Note: the PDK is modified. The flow below ran on ASAP7 with modified .lib files, in which the cells' delays, pin capacitances and power were randomly rescaled. The results are therefore not those of the original ASAP7. The other PDK files (.lef, .gds, wire RC) are unchanged.

`config.mk`:
```
export PLATFORM = asap7
export DESIGN_NAME = periph_timer_flat
export DESIGN_NICKNAME = d
export VERILOG_FILES = /design/src/rtl/periph_timer_if.sv /design/src/rtl/periph_timer.sv /design/src/flat_wrapper.sv
export SDC_FILE = /design/constraint.sdc
export NUM_CORES = 1
export LEC_CHECK = 0
export BUFFER_PORTS_ARGS = -buffer_cell BUFx4_ASAP7_75t_R
export CORE_AREA = 1.2 1.2 28.1 14.9
export CORNER = TC
export DETAILED_ROUTE_END_ITERATION = 7
export DIE_AREA = 0 0 29.3 16.1
export PLACE_DENSITY = 0.69
export SLEW_MARGIN = 20
export SYNTH_ARGS = -nofsm -noshare
export SYNTH_HDL_FRONTEND = slang
export SYNTH_SLANG_ARGS = --single-unit
export TC_NLDM_LIB_FILES = /design/modified/asap7sc7p5t_AO_RVT_TT_nldm_211120.lib /design/modified/asap7sc7p5t_INVBUF_RVT_TT_nldm_220122.lib /design/modified/asap7sc7p5t_OA_RVT_TT_nldm_211120.lib /design/modified/asap7sc7p5t_SIMPLE_RVT_TT_nldm_211120.lib /design/modified/asap7sc7p5t_SEQ_RVT_TT_nldm_220123.lib
```
`constraint.sdc`:
```
# times in ps, capacitances in fF
create_clock -name clk -period 340 [get_ports clk]
set_input_delay 34 -clock clk [delete_from_list [all_inputs] [get_ports clk]]
set_output_delay 34 -clock clk [all_outputs]
set_load 2 [all_outputs]
```
`src/rtl/periph_timer_if.sv`:
```
// periph_timer_if: memory-window register port between a bus master and periph_timer
//   data_periph_out   master->slave  byte-merged write data
//   data_periph_write master->slave  per-word write strobes
//   data_periph_in    slave->master  flat register readback, word i at [DataWidth*i +: DataWidth]
//   timer_irq         slave->master  registered machine-timer interrupt
interface periph_timer_if #(
  parameter int DataWidth = 32,
  parameter int SizeWords = 8
);
  logic [DataWidth-1:0]           data_periph_out;
  logic [SizeWords-1:0]           data_periph_write;
  logic [SizeWords*DataWidth-1:0] data_periph_in;
  logic                           timer_irq;
  modport master (output data_periph_out, data_periph_write, input data_periph_in, timer_irq);
  modport slave (input data_periph_out, data_periph_write, output data_periph_in, timer_irq);
endinterface

```
`src/rtl/periph_timer.sv`:
```
// periph_timer: memory-mapped 64-bit machine timer with prescaler and compare interrupt
//   clk, rst  system clock and synchronous active-high reset
//   bus       periph_timer_if.slave register window (words: MTIME_LO/HI, MTIMECMP_LO/HI, CTRL, STATUS, reserved)
module periph_timer #(
  parameter int DataWidth     = 32,
  parameter int SizeWords     = 8,
  parameter int PrescaleWidth = 16
) (
  input logic           clk,
  input logic           rst,
  periph_timer_if.slave bus
);
  logic [63:0]                    r_mtime, r_mtimecmp;
  logic [PrescaleWidth-1:0]       r_div, r_cnt;
  logic                           r_en, r_irq;
  logic [31:0]                    w_wd;
  logic [SizeWords-1:0]           w_we;
  logic [63:0]                    w_inc;
  logic                           w_tick, w_mwr, w_unused;
  logic [SizeWords*DataWidth-1:0] w_rd;
  assign w_wd   = bus.data_periph_out[31:0];
  assign w_we   = bus.data_periph_write;
  assign w_tick = r_en && r_cnt == r_div;
  assign w_inc  = r_mtime + 64'd1;
  // Any MTIME write suppresses the tick for both halves, so no carry leaks into the unwritten half.
  assign w_mwr  = w_we[0] | w_we[1];
  // STATUS and reserved strobes are deliberately ignored.
  assign w_unused = ^w_we[SizeWords-1:5];
  always_ff @(posedge clk)
    if (rst) begin
      r_mtime    <= '0;
      r_mtimecmp <= '1;
      r_en       <= 1'b0;
      r_div      <= '0;
      r_cnt      <= '0;
      r_irq      <= 1'b0;
    end else begin
      r_mtime[31:0]  <= w_we[0] ? w_wd : (w_mwr || !w_tick) ? r_mtime[31:0] : w_inc[31:0];
      r_mtime[63:32] <= w_we[1] ? w_wd : (w_mwr || !w_tick) ? r_mtime[63:32] : w_inc[63:32];
      if (w_we[2]) r_mtimecmp[31:0] <= w_wd;
      if (w_we[3]) r_mtimecmp[63:32] <= w_wd;
      if (w_we[4]) begin
        r_en  <= w_wd[0];
        r_div <= w_wd[16 +: PrescaleWidth];
      end
      r_cnt <= (w_we[4] || w_tick) ? '0 : r_en ? r_cnt + 1'b1 : r_cnt;
      r_irq <= r_mtime >= r_mtimecmp;
    end
  always_comb begin
    w_rd                           = '0;
    w_rd[0 +: 32]                  = r_mtime[31:0];
    w_rd[DataWidth +: 32]          = r_mtime[63:32];
    w_rd[2*DataWidth +: 32]        = r_mtimecmp[31:0];
    w_rd[3*DataWidth +: 32]        = r_mtimecmp[63:32];
    w_rd[4*DataWidth +: DataWidth] = DataWidth'({r_div, 15'd0, r_en});
    w_rd[5*DataWidth]              = r_irq;
  end
  assign bus.data_periph_in = w_rd;
  assign bus.timer_irq      = r_irq;
endmodule

```
`src/flat_wrapper.sv`:
```
// flat-port wrapper written by rule: the top's interface ports become plain ports
module periph_timer_flat 
#(
  parameter int DataWidth     = 32,
  parameter int SizeWords     = 8,
  parameter int PrescaleWidth = 16
)
  (clk, rst, bus_data_periph_out, bus_data_periph_write, bus_data_periph_in, bus_timer_irq);
  periph_timer_if #(.DataWidth(DataWidth), .SizeWords(SizeWords)) bus_i ();
  input logic clk;
  input logic rst;
  input wire logic [$bits(bus_i.data_periph_out)-1:0] bus_data_periph_out;
  input wire logic [$bits(bus_i.data_periph_write)-1:0] bus_data_periph_write;
  output wire logic [$bits(bus_i.data_periph_in)-1:0] bus_data_periph_in;
  output wire logic [$bits(bus_i.timer_irq)-1:0] bus_timer_irq;
  assign bus_i.data_periph_out = bus_data_periph_out;
  assign bus_i.data_periph_write = bus_data_periph_write;
  assign bus_data_periph_in = bus_i.data_periph_in;
  assign bus_timer_irq = bus_i.timer_irq;
  periph_timer #(.DataWidth(DataWidth), .SizeWords(SizeWords), .PrescaleWidth(PrescaleWidth)) u_core (.clk(clk), .rst(rst), .bus(bus_i));
endmodule
```
`asap7_excerpts/config.mk`:
```
# Some lines of asap7/config.mk
# The design's config.mk overrides what is set with ?=.
export DONT_USE_CELLS          = *x1p*_ASAP7* *xp*_ASAP7*
export DONT_USE_CELLS          += SDF* ICG*
export MIN_ROUTING_LAYER       ?= M2
export MIN_CLK_ROUTING_LAYER   ?= M4
export MAX_ROUTING_LAYER       ?= M7
```
`asap7_excerpts/tech.lef`:
```
# Some lines of asap7/lef/asap7_tech_1x_201209.lef
LAYER M2
  TYPE ROUTING ;
  DIRECTION HORIZONTAL ;
  WIDTH 0.018 ;
  PITCH 0.045 0.036 ;
END M2
LAYER M3
  TYPE ROUTING ;
  DIRECTION VERTICAL ;
  PITCH 0.036 ;
  WIDTH 0.018 ;
END M3
LAYER M4
  TYPE ROUTING ;
  DIRECTION HORIZONTAL ;
  PITCH 0.048 ;
  WIDTH 0.024 ;
END M4
LAYER M5
  TYPE ROUTING ;
  DIRECTION VERTICAL ;
  PITCH 0.048 ;
  WIDTH 0.024 ;
END M5
LAYER M6
  TYPE ROUTING ;
  DIRECTION HORIZONTAL ;
  PITCH 0.064 ;
  WIDTH 0.032 ;
END M6
LAYER M7
  TYPE ROUTING ;
  DIRECTION VERTICAL ;
  PITCH 0.064 ;
  WIDTH 0.032 ;
  TYPE ROUTING ;
  DIRECTION VERTICAL ;
END M7
# Some lines of asap7/lef/asap7sc7p5t_28_R_1x_220121a.lef
SITE asap7sc7p5t
  CLASS CORE ;
  SIZE 0.054 BY 0.270 ;
END asap7sc7p5t
```
`asap7_excerpts/setRC.tcl`:
```
# Some lines of asap7/setRC.tcl
# Resistance in kohm and capacitance in fF, per um of wire. Final timing uses extracted values instead.
set_layer_rc -layer M2 -resistance 4.62311E-02 -capacitance 1.84542E-01
set_layer_rc -layer M3 -resistance 3.63251E-02 -capacitance 1.53955E-01
set_layer_rc -layer M4 -resistance 2.03083E-02 -capacitance 1.89434E-01
set_layer_rc -layer M5 -resistance 1.93005E-02 -capacitance 1.71593E-01
set_layer_rc -layer M6 -resistance 1.18619E-02 -capacitance 1.76146E-01
set_layer_rc -layer M7 -resistance 1.25311E-02 -capacitance 1.47030E-01
set_wire_rc -signal -resistance 3.23151E-02 -capacitance 1.73323E-01
set_wire_rc -clock -resistance 5.13971E-02 -capacitance 1.44549E-01
```
`asap7_excerpts/modified/cells.lib`:
```
/* modified .lib (not the original values) */
/* Excerpt of the modified library that the flow read. It holds, for a selection of cell families,
   the type with the most instances after synthesis. It also covers part of the worst setup path
   after layout. Some of that path's arcs have their delay table, with only the index points near
   the path's slews and loads. Where several tables fit an arc's edges, the slowest sets its delay;
   tables that set no delay on this path are left out. Further tables are examples, with their first
   few index points only. Units and nominal conditions, the same in each file, are given once.
   Everything else is left out. */
/* /design/modified/asap7sc7p5t_AO_RVT_TT_nldm_211120.lib (modified) */
library (asap7sc7p5t_AO_RVT_TT_nldm_211120) {
  delay_model : table_lookup;
  capacitive_load_unit (1,ff);
  leakage_power_unit : "1pW";
  time_unit : "1ps";
  voltage_unit : "1V";
  nom_voltage : 0.7;
  lu_table_template (delay_template_7x7_x1) {
    variable_1 : input_net_transition;
    variable_2 : total_output_net_capacitance;
  }
  cell (AO21x1_ASAP7_75t_R) {
    area : 0.08748;
    leakage_power () {
      value : 86.1464;
    }
    pin (Y) {
      direction : output;
      function : "(A1 * A2) + (B)";
      timing () {
        related_pin : "A1";
        timing_sense : positive_unate;
        timing_type : combinational;
        cell_rise (delay_template_7x7_x1) {
          index_1 ("5, 10");
          index_2 ("0.72, 1.44");
          values ( \
            "8.91911, 10.6697", \
            "9.51175, 11.2615" \
          );
        }
      }
    }
    pin (A1) {
      direction : input;
      capacitance : 0.417019;
      rise_capacitance : 0.417019;
      fall_capacitance : 0.410609;
    }
    pin (A2) {
      direction : input;
      capacitance : 0.427515;
      rise_capacitance : 0.427515;
      fall_capacitance : 0.427207;
    }
    pin (B) {
      direction : input;
      capacitance : 0.428053;
      rise_capacitance : 0.423382;
      fall_capacitance : 0.428053;
    }
  }
}
/* /design/modified/asap7sc7p5t_INVBUF_RVT_TT_nldm_220122.lib (modified) */
library (asap7sc7p5t_INVBUF_RVT_TT_nldm_211120) {
  lu_table_template (delay_template_7x7_x1) {
    variable_1 : input_net_transition;
    variable_2 : total_output_net_capacitance;
  }
  power_lut_template (power_template_7x7_x1) {
    variable_1 : input_transition_time;
    variable_2 : total_output_net_capacitance;
  }
  cell (BUFx2_ASAP7_75t_R) {
    area : 0.0729;
    leakage_power () {
      value : 80.4913;
    }
    pin (Y) {
      direction : output;
      function : "A";
      internal_power () {
        related_pin : "A";
        rise_power (power_template_7x7_x1) {
          index_1 ("5, 10, 20");
          index_2 ("1.44, 2.88, 5.76");
          values ( \
            "0.137296, 0.143862, 0.149791", \
            "0.134417, 0.140438, 0.147152", \
            "0.128423, 0.132267, 0.136578" \
          );
        }
      }
    }
    pin (A) {
      direction : input;
      capacitance : 0.379338;
      rise_capacitance : 0.379338;
      fall_capacitance : 0.379303;
    }
  }
  cell (BUFx3_ASAP7_75t_R) {
    area : 0.08748;
    pin (Y) {
      direction : output;
      function : "A";
      timing () {
        related_pin : "A";
        timing_sense : positive_unate;
        timing_type : combinational;
        cell_fall (delay_template_7x7_x1) {
          index_1 ("10, 20, 40");
          index_2 ("2.88, 5.76, 11.52");
          values ( \
            "16.0418, 18.9724, 24.177", \
            "18.9044, 21.8188, 26.8914", \
            "23.8349, 26.846, 32.0699" \
          );
        }
      }
    }
    pin (A) {
      direction : input;
      capacitance : 0.447009;
      rise_capacitance : 0.447009;
      fall_capacitance : 0.446992;
    }
  }
  cell (INVx1_ASAP7_75t_R) {
    area : 0.04374;
    leakage_power () {
      value : 52.182;
    }
    pin (Y) {
      direction : output;
      function : "!A";
      timing () {
        related_pin : "A";
        timing_sense : negative_unate;
        timing_type : combinational;
        cell_rise (delay_template_7x7_x1) {
          index_1 ("5, 10");
          index_2 ("0.72, 1.44");
          values ( \
            "6.83808, 9.74284", \
            "8.61237, 11.4997" \
          );
        }
      }
    }
    pin (A) {
      direction : input;
      capacitance : 0.42775;
      rise_capacitance : 0.42775;
      fall_capacitance : 0.427556;
    }
  }
}
/* /design/modified/asap7sc7p5t_OA_RVT_TT_nldm_211120.lib (modified) */
library (asap7sc7p5t_OA_RVT_TT_nldm_211120) {
  lu_table_template (delay_template_7x7_x1) {
    variable_1 : input_net_transition;
    variable_2 : total_output_net_capacitance;
  }
  cell (OA211x2_ASAP7_75t_R) {
    area : 0.11664;
    leakage_power () {
      value : 104.574;
    }
    pin (Y) {
      direction : output;
      function : "(A1 * B * C) + (A2 * B * C)";
    }
    pin (A1) {
      direction : input;
      capacitance : 0.395355;
      rise_capacitance : 0.39133;
      fall_capacitance : 0.395355;
    }
    pin (A2) {
      direction : input;
      capacitance : 0.418695;
      rise_capacitance : 0.418487;
      fall_capacitance : 0.418695;
    }
    pin (B) {
      direction : input;
      capacitance : 0.318988;
      rise_capacitance : 0.318988;
      fall_capacitance : 0.313915;
    }
    pin (C) {
      direction : input;
      capacitance : 0.327608;
      rise_capacitance : 0.327608;
      fall_capacitance : 0.320643;
    }
  }
  cell (OA21x2_ASAP7_75t_R) {
    area : 0.10206;
    pin (Y) {
      direction : output;
      function : "(A1 * B) + (A2 * B)";
      timing () {
        related_pin : "A2";
        timing_sense : positive_unate;
        timing_type : combinational;
        cell_fall (delay_template_7x7_x1) {
          index_1 ("10, 20");
          index_2 ("1.44, 2.88");
          values ( \
            "16.8256, 19.1468", \
            "18.9365, 21.2568" \
          );
        }
      }
    }
    pin (A1) {
      direction : input;
      capacitance : 0.449294;
      rise_capacitance : 0.443187;
      fall_capacitance : 0.449294;
    }
    pin (A2) {
      direction : input;
      capacitance : 0.473762;
      rise_capacitance : 0.472978;
      fall_capacitance : 0.473762;
    }
    pin (B) {
      direction : input;
      capacitance : 0.46385;
      rise_capacitance : 0.46385;
      fall_capacitance : 0.45774;
    }
  }
}
/* /design/modified/asap7sc7p5t_SIMPLE_RVT_TT_nldm_211120.lib (modified) */
library (asap7sc7p5t_SIMPLE_RVT_TT_nldm_211120) {
  lu_table_template (delay_template_7x7_x1) {
    variable_1 : input_net_transition;
    variable_2 : total_output_net_capacitance;
  }
  power_lut_template (power_template_7x7_x1) {
    variable_1 : input_transition_time;
    variable_2 : total_output_net_capacitance;
  }
  cell (AND2x2_ASAP7_75t_R) {
    area : 0.08748;
    leakage_power () {
      value : 158.773;
    }
    pin (Y) {
      direction : output;
      function : "(A * B)";
      timing () {
        related_pin : "A";
        timing_sense : positive_unate;
        timing_type : combinational;
        cell_rise (delay_template_7x7_x1) {
          index_1 ("5, 10, 20");
          index_2 ("1.44, 2.88, 5.76");
          values ( \
            "12.3616, 14.6411, 18.6014", \
            "13.1322, 15.4048, 19.3804", \
            "14.6008, 16.8694, 20.8349" \
          );
        }
      }
    }
    pin (A) {
      direction : input;
      capacitance : 0.488159;
      rise_capacitance : 0.488159;
      fall_capacitance : 0.474804;
    }
    pin (B) {
      direction : input;
      capacitance : 0.531585;
      rise_capacitance : 0.531285;
      fall_capacitance : 0.531585;
    }
  }
  cell (MAJx2_ASAP7_75t_R) {
    area : 0.13122;
    leakage_power () {
      value : 167.145;
    }
    pin (Y) {
      direction : output;
      function : "(A * B) + (A * C) + (B * C)";
      timing () {
        related_pin : "A";
        timing_sense : positive_unate;
        timing_type : combinational;
        cell_rise (delay_template_7x7_x1) {
          index_1 ("5, 10, 20");
          index_2 ("1.44, 2.88, 5.76");
          values ( \
            "14.6104, 17.2029, 21.6049", \
            "15.6049, 18.1923, 22.5941", \
            "17.7858, 20.363, 24.7643" \
          );
        }
      }
    }
    pin (A) {
      direction : input;
      capacitance : 0.537856;
      rise_capacitance : 0.537529;
      fall_capacitance : 0.537856;
    }
    pin (B) {
      direction : input;
      capacitance : 1.01494;
      rise_capacitance : 1.00689;
      fall_capacitance : 1.01494;
    }
    pin (C) {
      direction : input;
      capacitance : 0.863109;
      rise_capacitance : 0.863109;
      fall_capacitance : 0.86236;
    }
  }
  cell (NAND2x1_ASAP7_75t_R) {
    area : 0.08748;
    leakage_power () {
      value : 63.8648;
    }
    pin (Y) {
      direction : output;
      function : "(!A) + (!B)";
      timing () {
        related_pin : "A";
        timing_sense : negative_unate;
        timing_type : combinational;
        cell_rise (delay_template_7x7_x1) {
          index_1 ("5, 10, 20");
          index_2 ("0.72, 1.44");
          values ( \
            "10.2733, 13.2079", \
            "11.9716, 15.0025", \
            "15.5932, 18.567" \
          );
        }
      }
      internal_power () {
        related_pin : "B";
        rise_power (power_template_7x7_x1) {
          index_1 ("5, 10");
          index_2 ("0.72, 1.44, 2.88");
          values ( \
            "0.155116, 0.161286, 0.166284", \
            "0.149014, 0.153848, 0.15944" \
          );
        }
      }
    }
    pin (A) {
      direction : input;
      capacitance : 0.802048;
      rise_capacitance : 0.802048;
      fall_capacitance : 0.772717;
    }
    pin (B) {
      direction : input;
      capacitance : 0.802168;
      rise_capacitance : 0.800963;
      fall_capacitance : 0.802168;
    }
  }
  cell (NOR2x1_ASAP7_75t_R) {
    area : 0.08748;
    leakage_power () {
      value : 69.7534;
    }
    pin (Y) {
      direction : output;
      function : "(!A * !B)";
      timing () {
        related_pin : "A";
        timing_sense : negative_unate;
        timing_type : combinational;
        cell_rise (delay_template_7x7_x1) {
          index_1 ("5, 10, 20");
          index_2 ("0.72, 1.44, 2.88");
          values ( \
            "7.78677, 10.1407, 14.778", \
            "9.04829, 11.4208, 16.0822", \
            "11.0512, 13.6912, 18.3776" \
          );
        }
      }
    }
    pin (A) {
      direction : input;
      capacitance : 0.821115;
      rise_capacitance : 0.790269;
      fall_capacitance : 0.821115;
    }
    pin (B) {
      direction : input;
      capacitance : 0.834088;
      rise_capacitance : 0.834088;
      fall_capacitance : 0.832062;
    }
  }
  cell (OR3x1_ASAP7_75t_R) {
    area : 0.08748;
    leakage_power () {
      value : 59.2719;
    }
    pin (Y) {
      direction : output;
      function : "(A) + (B) + (C)";
      timing () {
        related_pin : "A";
        timing_sense : positive_unate;
        timing_type : combinational;
        cell_fall (delay_template_7x7_x1) {
          index_1 ("20, 40");
          index_2 ("2.88, 5.76");
          values ( \
            "29.7591, 37.594", \
            "34.0282, 41.842" \
          );
        }
      }
      timing () {
        related_pin : "B";
        timing_sense : positive_unate;
        timing_type : combinational;
        cell_fall (delay_template_7x7_x1) {
          index_1 ("5, 10, 20");
          index_2 ("0.72, 1.44, 2.88, 5.76, 11.52");
          values ( \
            "20.847, 23.5822, 28.0797, 35.9038, 50.4202", \
            "21.7137, 24.4387, 28.9514, 36.774, 51.3045", \
            "23.5342, 26.2604, 30.7706, 38.5944, 53.1357" \
          );
        }
      }
    }
    pin (A) {
      direction : input;
      capacitance : 0.485037;
      rise_capacitance : 0.485037;
      fall_capacitance : 0.483318;
    }
    pin (B) {
      direction : input;
      capacitance : 0.453511;
      rise_capacitance : 0.444229;
      fall_capacitance : 0.453511;
    }
    pin (C) {
      direction : input;
      capacitance : 0.453745;
      rise_capacitance : 0.443598;
      fall_capacitance : 0.453745;
    }
  }
  cell (OR4x1_ASAP7_75t_R) {
    area : 0.10206;
    pin (Y) {
      direction : output;
      function : "(A) + (B) + (C) + (D)";
      timing () {
        related_pin : "B";
        timing_sense : positive_unate;
        timing_type : combinational;
        cell_fall (delay_template_7x7_x1) {
          index_1 ("20, 40");
          index_2 ("1.44, 2.88, 5.76");
          values ( \
            "31.6192, 36.6309, 45.0254", \
            "35.1356, 40.1782, 48.5632" \
          );
        }
      }
    }
    pin (A) {
      direction : input;
      capacitance : 0.488864;
      rise_capacitance : 0.488864;
      fall_capacitance : 0.485848;
    }
    pin (B) {
      direction : input;
      capacitance : 0.452521;
      rise_capacitance : 0.443681;
      fall_capacitance : 0.452521;
    }
    pin (C) {
      direction : input;
      capacitance : 0.449177;
      rise_capacitance : 0.440364;
      fall_capacitance : 0.449177;
    }
    pin (D) {
      direction : input;
      capacitance : 0.46513;
      rise_capacitance : 0.454929;
      fall_capacitance : 0.46513;
    }
  }
  cell (TIELOx1_ASAP7_75t_R) {
    area : 0.04374;
    leakage_power () {
      value : 1.04302;
    }
    pin (L) {
      direction : output;
      function : "0";
    }
  }
  cell (XNOR2x1_ASAP7_75t_R) {
    area : 0.17496;
    pin (Y) {
      direction : output;
      function : "(A * B) + (!A * !B)";
      timing () {
        related_pin : "B";
        timing_sense : positive_unate;
        timing_type : combinational;
        when : "A";
        cell_fall (delay_template_7x7_x1) {
          index_1 ("10, 20");
          index_2 ("0.72, 1.44");
          values ( \
            "16.875, 19.0052", \
            "19.9725, 22.1061" \
          );
        }
      }
    }
    pin (A) {
      direction : input;
      capacitance : 1.42839;
      rise_capacitance : 1.39718;
      fall_capacitance : 1.42839;
    }
    pin (B) {
      direction : input;
      capacitance : 1.42537;
      rise_capacitance : 1.41511;
      fall_capacitance : 1.42537;
    }
  }
  cell (XNOR2x2_ASAP7_75t_R) {
    area : 0.16038;
    leakage_power () {
      value : 264.921;
    }
    pin (Y) {
      direction : output;
      function : "(A * B) + (!A * !B)";
    }
    pin (A) {
      direction : input;
      capacitance : 0.914296;
      rise_capacitance : 0.910289;
      fall_capacitance : 0.914296;
    }
    pin (B) {
      direction : input;
      capacitance : 0.883927;
      rise_capacitance : 0.883927;
      fall_capacitance : 0.785624;
    }
  }
}
/* /design/modified/asap7sc7p5t_SEQ_RVT_TT_nldm_220123.lib (modified) */
library (asap7sc7p5t_SEQ_RVT_TT_nldm_220123) {
  lu_table_template (delay_template_7x7) {
    variable_1 : input_net_transition;
    variable_2 : total_output_net_capacitance;
  }
  power_lut_template (passive_power_template_7x1) {
    variable_1 : input_transition_time;
  }
  cell (DFFHQNx1_ASAP7_75t_R) {
    area : 0.2916;
    leakage_power () {
      value : 121.761;
    }
    pin (QN) {
      direction : output;
      function : "IQN";
      timing () {
        related_pin : "CLK";
        timing_sense : non_unate;
        timing_type : rising_edge;
        cell_fall (delay_template_7x7) {
          index_1 ("5, 10, 20, 40");
          index_2 ("2.88, 5.76");
          values ( \
            "37.7247, 45.6776", \
            "38.8372, 46.7903", \
            "40.9308, 48.8858", \
            "44.5325, 52.489" \
          );
        }
      }
    }
    pin (CLK) {
      direction : input;
      capacitance : 0.484231;
      rise_capacitance : 0.483956;
      fall_capacitance : 0.484231;
      internal_power () {
        when : "(!D * !QN)";
        fall_power (passive_power_template_7x1) {
          index_1 ("5, 10, 20");
          values ( \
            "0.327087, 0.325131, 0.321768" \
          );
        }
      }
    }
    pin (D) {
      direction : input;
      capacitance : 0.569998;
      rise_capacitance : 0.569998;
      fall_capacitance : 0.56682;
    }
    ff (IQN,IQNN) {
      clocked_on : "CLK";
      next_state : "!D";
    }
  }
}
```
(results with the modified .lib)
### After elaboration in Yosys (flattened, before gate mapping)

Index checks and enable logic that the tools add are counted.

* flip-flop bits (word level): 162
* input bits: 42
* output and inout bits: 257
* bits in writable memories: 0
* bits in latches: 0
* memories: 0
* ROM bits: 0

* eq/ne operators: 3
* multipliers: 0
* order comparisons: 1
* bitwise operators: 1
* mux-type cells: 4
* add/sub/neg operators: 2
* divide/modulo/power cells: 0
* reduce and logical (&&, ||, !) cells: 5
* shift-type cells: 0

Operators by type and width (number)
* $mux 32: 4
* $add 64x1->64 const B: 1
* $ge 64x64->1: 1
* $add 16x1->16 const B: 1
* $eq 16x16->1: 1
* $ne 2x2->1 const B: 2
* $logic_or 1x1->1: 2
* $reduce_or 2->1: 1
* $logic_and 1x1->1: 1
* $logic_not 1->1: 1
* $or 1x1->1: 1

### Longest topological paths before layout

* depth in word-level cells: 6
* depth in mapped cells: 11
* gate-level depth less buffers: 8

### Worst setup path before layout

No wires, ideal clock.

* path kind: register to register
* start: register u_core.r_mtime[0]
* end: register u_core.r_mtime[59]
* data required time: 327.1 ps
* period minus slack after synthesis: 297.9 ps
* library setup time: 12.9 ps
* path buffers: 2
* path slack: 42.1 ps
* stages on the path, launching flop included: 11
* arrival time: 285.0 ps
* path through: DFFHQNx1 -> BUFx4f -> OR5x1 -> OR5x1 -> OR3x1 -> OR4x1 -> OR3x1 -> BUFx6f -> OR4x1 -> OA211x2 -> NOR3x2

* longest elaborated chain between the ends: 3

RTL lines
* start: declaration: line periph_timer.sv:13 `logic [63:0] r_mtime, r_mtimecmp;`
* start signal: assignment: line periph_timer.sv:38 `r_mtime[31:0] <= w_we[0] ? w_wd : (w_mwr || !w_tick) ? r_mtime[31:0] : w_inc[31:0];`
* $add 64x1->64: line periph_timer.sv:24 `assign w_inc = r_mtime + 64'd1;`
* $mux 32 (2 in a row): line periph_timer.sv:39 `r_mtime[63:32] <= w_we[1] ? w_wd : (w_mwr || !w_tick) ? r_mtime[63:32] : w_inc[63:32];`

No other way between the ends. The select of a mux whose other input is x is not followed.
A chain may end at the register's enable or synchronous reset.

### Final worst setup path

* start: register u_core.r_mtime[3]
* end: register u_core.r_mtime[57]

The elaborated chain is that of the path after synthesis.

### The excerpt's cells in the synthesized netlist

Instances and area
* BUFx2: number 311, area of all instances 22.672 sq um
* NAND2x1: number 190, area of all instances 16.621 sq um
* INVx1: number 190, area of all instances 8.311 sq um
* DFFHQNx1: number 162, area of all instances 47.239 sq um
* AO21x1: number 100, area of all instances 8.748 sq um
* XNOR2x2: number 65, area of all instances 10.425 sq um
* OA211x2: number 58, area of all instances 6.765 sq um
* OA21x2: number 52, area of all instances 5.307 sq um
* OR3x1: number 43, area of all instances 3.762 sq um
* AND2x2: number 32, area of all instances 2.799 sq um
* OR4x1: number 25, area of all instances 2.552 sq um
* NOR2x1: number 25, area of all instances 2.187 sq um
* MAJx2: number 12, area of all instances 1.575 sq um
* XNOR2x1: number 5, area of all instances 0.875 sq um
* BUFx3: number 3, area of all instances 0.262 sq um
* TIELOx1: number 1, area of all instances 0.044 sq um
* other types (24): number 168, area of all instances 21.039 sq um
* total: number 1442, area of all instances 161.182 sq um

### Cell delays on the worst setup path of the routed design

Loads are pin plus wire capacitance. Wire resistance can move a delay away from a plain table lookup.

* path kind: register to register
* clock arrival at the launching flip-flop: 54.0 ps

Arcs
* DFFHQNx1: pins CLK to QN, edge in and out rise to fall, input wire delay 0.0 ps, input transition 11.0 ps, load capacitance 2.90 fF, cell delay 39.0 ps
* OR5x1: pins D to Y, edge in and out fall to fall, input wire delay 0.2 ps, input transition 22.8 ps, load capacitance 3.85 fF, cell delay 48.4 ps
* OR5x1: pins B to Y, edge in and out fall to fall, input wire delay 0.6 ps, input transition 30.3 ps, load capacitance 2.21 fF, cell delay 41.0 ps
* OR3x1: pins A to Y, edge in and out fall to fall, input wire delay 0.2 ps, input transition 21.1 ps, load capacitance 4.19 fF, cell delay 33.0 ps
* OR4x1: pins B to Y, edge in and out fall to fall, input wire delay 1.3 ps, input transition 28.5 ps, load capacitance 2.28 fF, cell delay 35.9 ps
* OR3x1: pins B to Y, edge in and out fall to fall, input wire delay 0.3 ps, input transition 19.5 ps, load capacitance 5.43 fF, cell delay 37.2 ps
* BUFx3: pins A to Y, edge in and out fall to fall, input wire delay 0.6 ps, input transition 34.7 ps, load capacitance 3.03 fF, cell delay 22.6 ps
* OR3x1: pins B to Y, edge in and out fall to fall, input wire delay 0.1 ps, input transition 9.7 ps, load capacitance 1.98 fF, cell delay 26.0 ps
* XNOR2x1: pins B to Y, edge in and out fall to fall, input wire delay 0.1 ps, input transition 16.2 ps, load capacitance 0.78 fF, cell delay 18.9 ps
* OA21x2: pins A2 to Y, edge in and out fall to fall, input wire delay 0.1 ps, input transition 11.7 ps, load capacitance 0.66 fF, cell delay 15.9 ps

* arrival time: 375.6 ps
* data required time: 389.1 ps
* path slack: 13.4 ps

(results with the modified .lib)
==> flow_metrics.env <==
export IMPL_status="complete, no violations"
export IMPL_p_leak_nw=109.2
export IMPL_final_hold_viol_count=0
export IMPL_setup_viol=0
export IMPL_vias=11915
export IMPL_rows=50
export IMPL_num_io_pins=299
export IMPL_fin_setup_tns_ps=0
export IMPL_ir_drop_v=0.003352
export IMPL_synthFlopType="DFFHQNx1"
export IMPL_cp_common_cell="OR3x1"
export IMPL_die_area_sq_um=471.7
export IMPL_power_density_nw_per_um2=6708
export IMPL_worstPathRequired_ps=389
export IMPL_synth_fa_ha_area_share_pct=0.9769
export IMPL_overflow=0
export IMPL_fin_worst_skew_ps=5.469
export IMPL_yosysUniqueCellTypes=40
export IMPL_cp_top_family="simple AND/OR/NAND/NOR gates"
export IMPL_worst_pin_slew_ps=144.6
export IMPL_synth_area_sq_um=161.2
export IMPL_ant_nets=0
export IMPL_hpwl_mm=3.400
export IMPL_clock_sinks=162
export IMPL_setup_slack_ps=13.45
export IMPL_synth_simple_area_share_pct=22.20
export IMPL_final_nets=1506
export IMPL_cts_buffer_depth=2
export IMPL_cp_start_kind="register"
export IMPL_viasPerCell=7.438
export IMPL_maxCapViolCount=0
export IMPL_firstDrtPassIters=4
export IMPL_rsz0062_at_grt="no"
export IMPL_drive_above_1_share_pct=34.15
export IMPL_cp_arrival_ps=376
export IMPL_utilization_pct=48.20
export IMPL_crit_type="register to register"
export IMPL_cp_cell_sequence="OR5x1, OR5x1, OR3x1, OR4x1, OR3x1, BUFx3, OR3x1, XNOR2x1, OA21x2"
export IMPL_wl_per_cell_microns=2.655
export IMPL_numPortBuffers=185
export IMPL_die_w_microns=29.30
export IMPL_numCtsBuffers=17
export IMPL_synth_compound_area_share_pct=19.27
export IMPL_max_slew_margin_rel_pct=54.81
export IMPL_worstPathMaxFanout=7
export IMPL_place_ws_ps=20.62
export IMPL_synth_xor_area_share_pct=8.602
export IMPL_cts_root_buffer="BUFx8"
export IMPL_slew_violations=0
export IMPL_initialDrtViolationCount=236
export IMPL_cts_clk_slew_worst_paths_ps=11
export IMPL_postCtsSetupRepairBufs=0
export IMPL_async_reset_ff_share_pct=0
export IMPL_post_route_period_util_pct=96.04
export IMPL_die_h_microns=16.10
export IMPL_path_buf_inv=1
export IMPL_grt_max_degree=49
export IMPL_period_needed_ps=326.6
export IMPL_cp_end_kind="register"
export IMPL_gp_congestion=0.5956
export IMPL_final_cell_mix="INVx1, NAND2x1, BUFx4"
export IMPL_grt_pass1_vias=10458
export IMPL_grt_pass1_wl_mm=6.114
export IMPL_avgSynthCellArea_sq_um=0.1118
export IMPL_h_tree_depth=4
export IMPL_holdWs_ps=8.056
export IMPL_cts_tree="done"
export IMPL_start_util_pct=44.49
export IMPL_ys_warn_count=1
export IMPL_synth_seq_area_share_pct=29.31
export IMPL_wirelength_mm=4.254
export IMPL_synth_cells=1442
export IMPL_core_area_sq_um=362.3
export IMPL_hold_class="primary input to register"
export IMPL_clock_latency_ps=56
export IMPL_max_freq_mhz=3062
export IMPL_slowest_stage="OR5x1"
export IMPL_synth_comb_area_leader="simple AND/OR/NAND/NOR gates"
export IMPL_synth_seq_cells=162
export IMPL_cpPeakStageDelay_ps=48
export IMPL_n_antenna_cell=0
export IMPL_drc=0
export IMPL_syn_to_final_growth_pct=8.340
export IMPL_grtUsageTotal_pct=10.54
[worst paths after layout]
check	slack [ps]	endpoint	cells after the start	from
worst min register to register	44	u_core.r_mtimecmp[0]	2	u_core.r_mtimecmp[0]
worst max register to register	13	u_core.r_mtime[57]	9	u_core.r_mtime[3]
worst max-delay path	13	u_core.r_mtime[57]	9	u_core.r_mtime[3]
worst min-delay path	8	u_core.r_mtime[52]	2	bus_data_periph_out[20]
[per-layer routing]
metal | up-vias | wire length (microns) | GRT usage (%)
M7 | - | 0 | 0
M6 | 0 | 0 | 0
M5 | 0 | 262 | 4.027
M4 | 264 | 557 | 4.015
M3 | 963 | 1684 | 17.43
M2 | 6314 | 1751 | 26.62
M1 | 4374 | - | -
[cell families after synthesis]
kind of cell | Yosys count
AOI/OAI and AO/OA | 283
xor gates and xnor gates | 86
adders and majority gates | 12
buffers and inverters | 507
DFF | 162
other | 1
and+or+nand+nor | 391
[power by group]
part	switching, mW	internal [mW]	total (mW)
Sequential	0.0367	0.343	0.380
Clock	0.241	0.297	0.538
Combinational	0.146	0.107	0.253
[per-stage QoR]
step,area [sq um],power (mW),cells
after floorplan,166.0,0.5903,1551
after global placement,167.4,0.6351,1570
after detailed placement,167.4,0.6372,1570
after CTS,174.6,1.171,1601
after global routing,174.6,1.208,1602
final,174.6,1.171,1602
[registers in the layout (all words and copies together) (netlist names)]
name and count:
u_core.bus.timer_irq 1, u_core.r_cnt 16, u_core.r_div 16, u_core.r_en 1
u_core.r_mtime 64, u_core.r_mtimecmp 64
[synthesized netlist by cell type (16+ instances only)]
cell	instances	share of area, %
BUFx2	311	14
INVx1	190	5.2
NAND2x1	190	10
DFFHQNx1	162	29
AO21x1	100	5.4
XNOR2x2	65	6.5
OA211x2	58	4.2
OA21x2	52	3.3
OR3x1	43	2.3
AND2x2	32	1.7
AND3x1	28	1.5
NOR2x1	25	1.4
OR4x1	25	1.6
OAI21x1	18	1.3
XOR2x2	16	1.6
[layout make-up]
cell class	count	area, sq um
Clock buffer	21	5.861
Clock inverter	10	1.254
Fill cell	1960	187.7
Inverter	190	8.311
Multi-Input combinational cell	772	82.27
Sequential cell	162	47.24
Tap cell	126	3.674
Tie cell	110	4.811
Timing Repair Buffer	211	21.20
[what timing repair did]
action,4_1_cts,5_1_grt
hold buffers,0,1
endpoints found under the hold margin,0,1
gates resized for setup,0,0
endpoints found under the setup margin,0,0
Power figures use the tool's default switching activity.
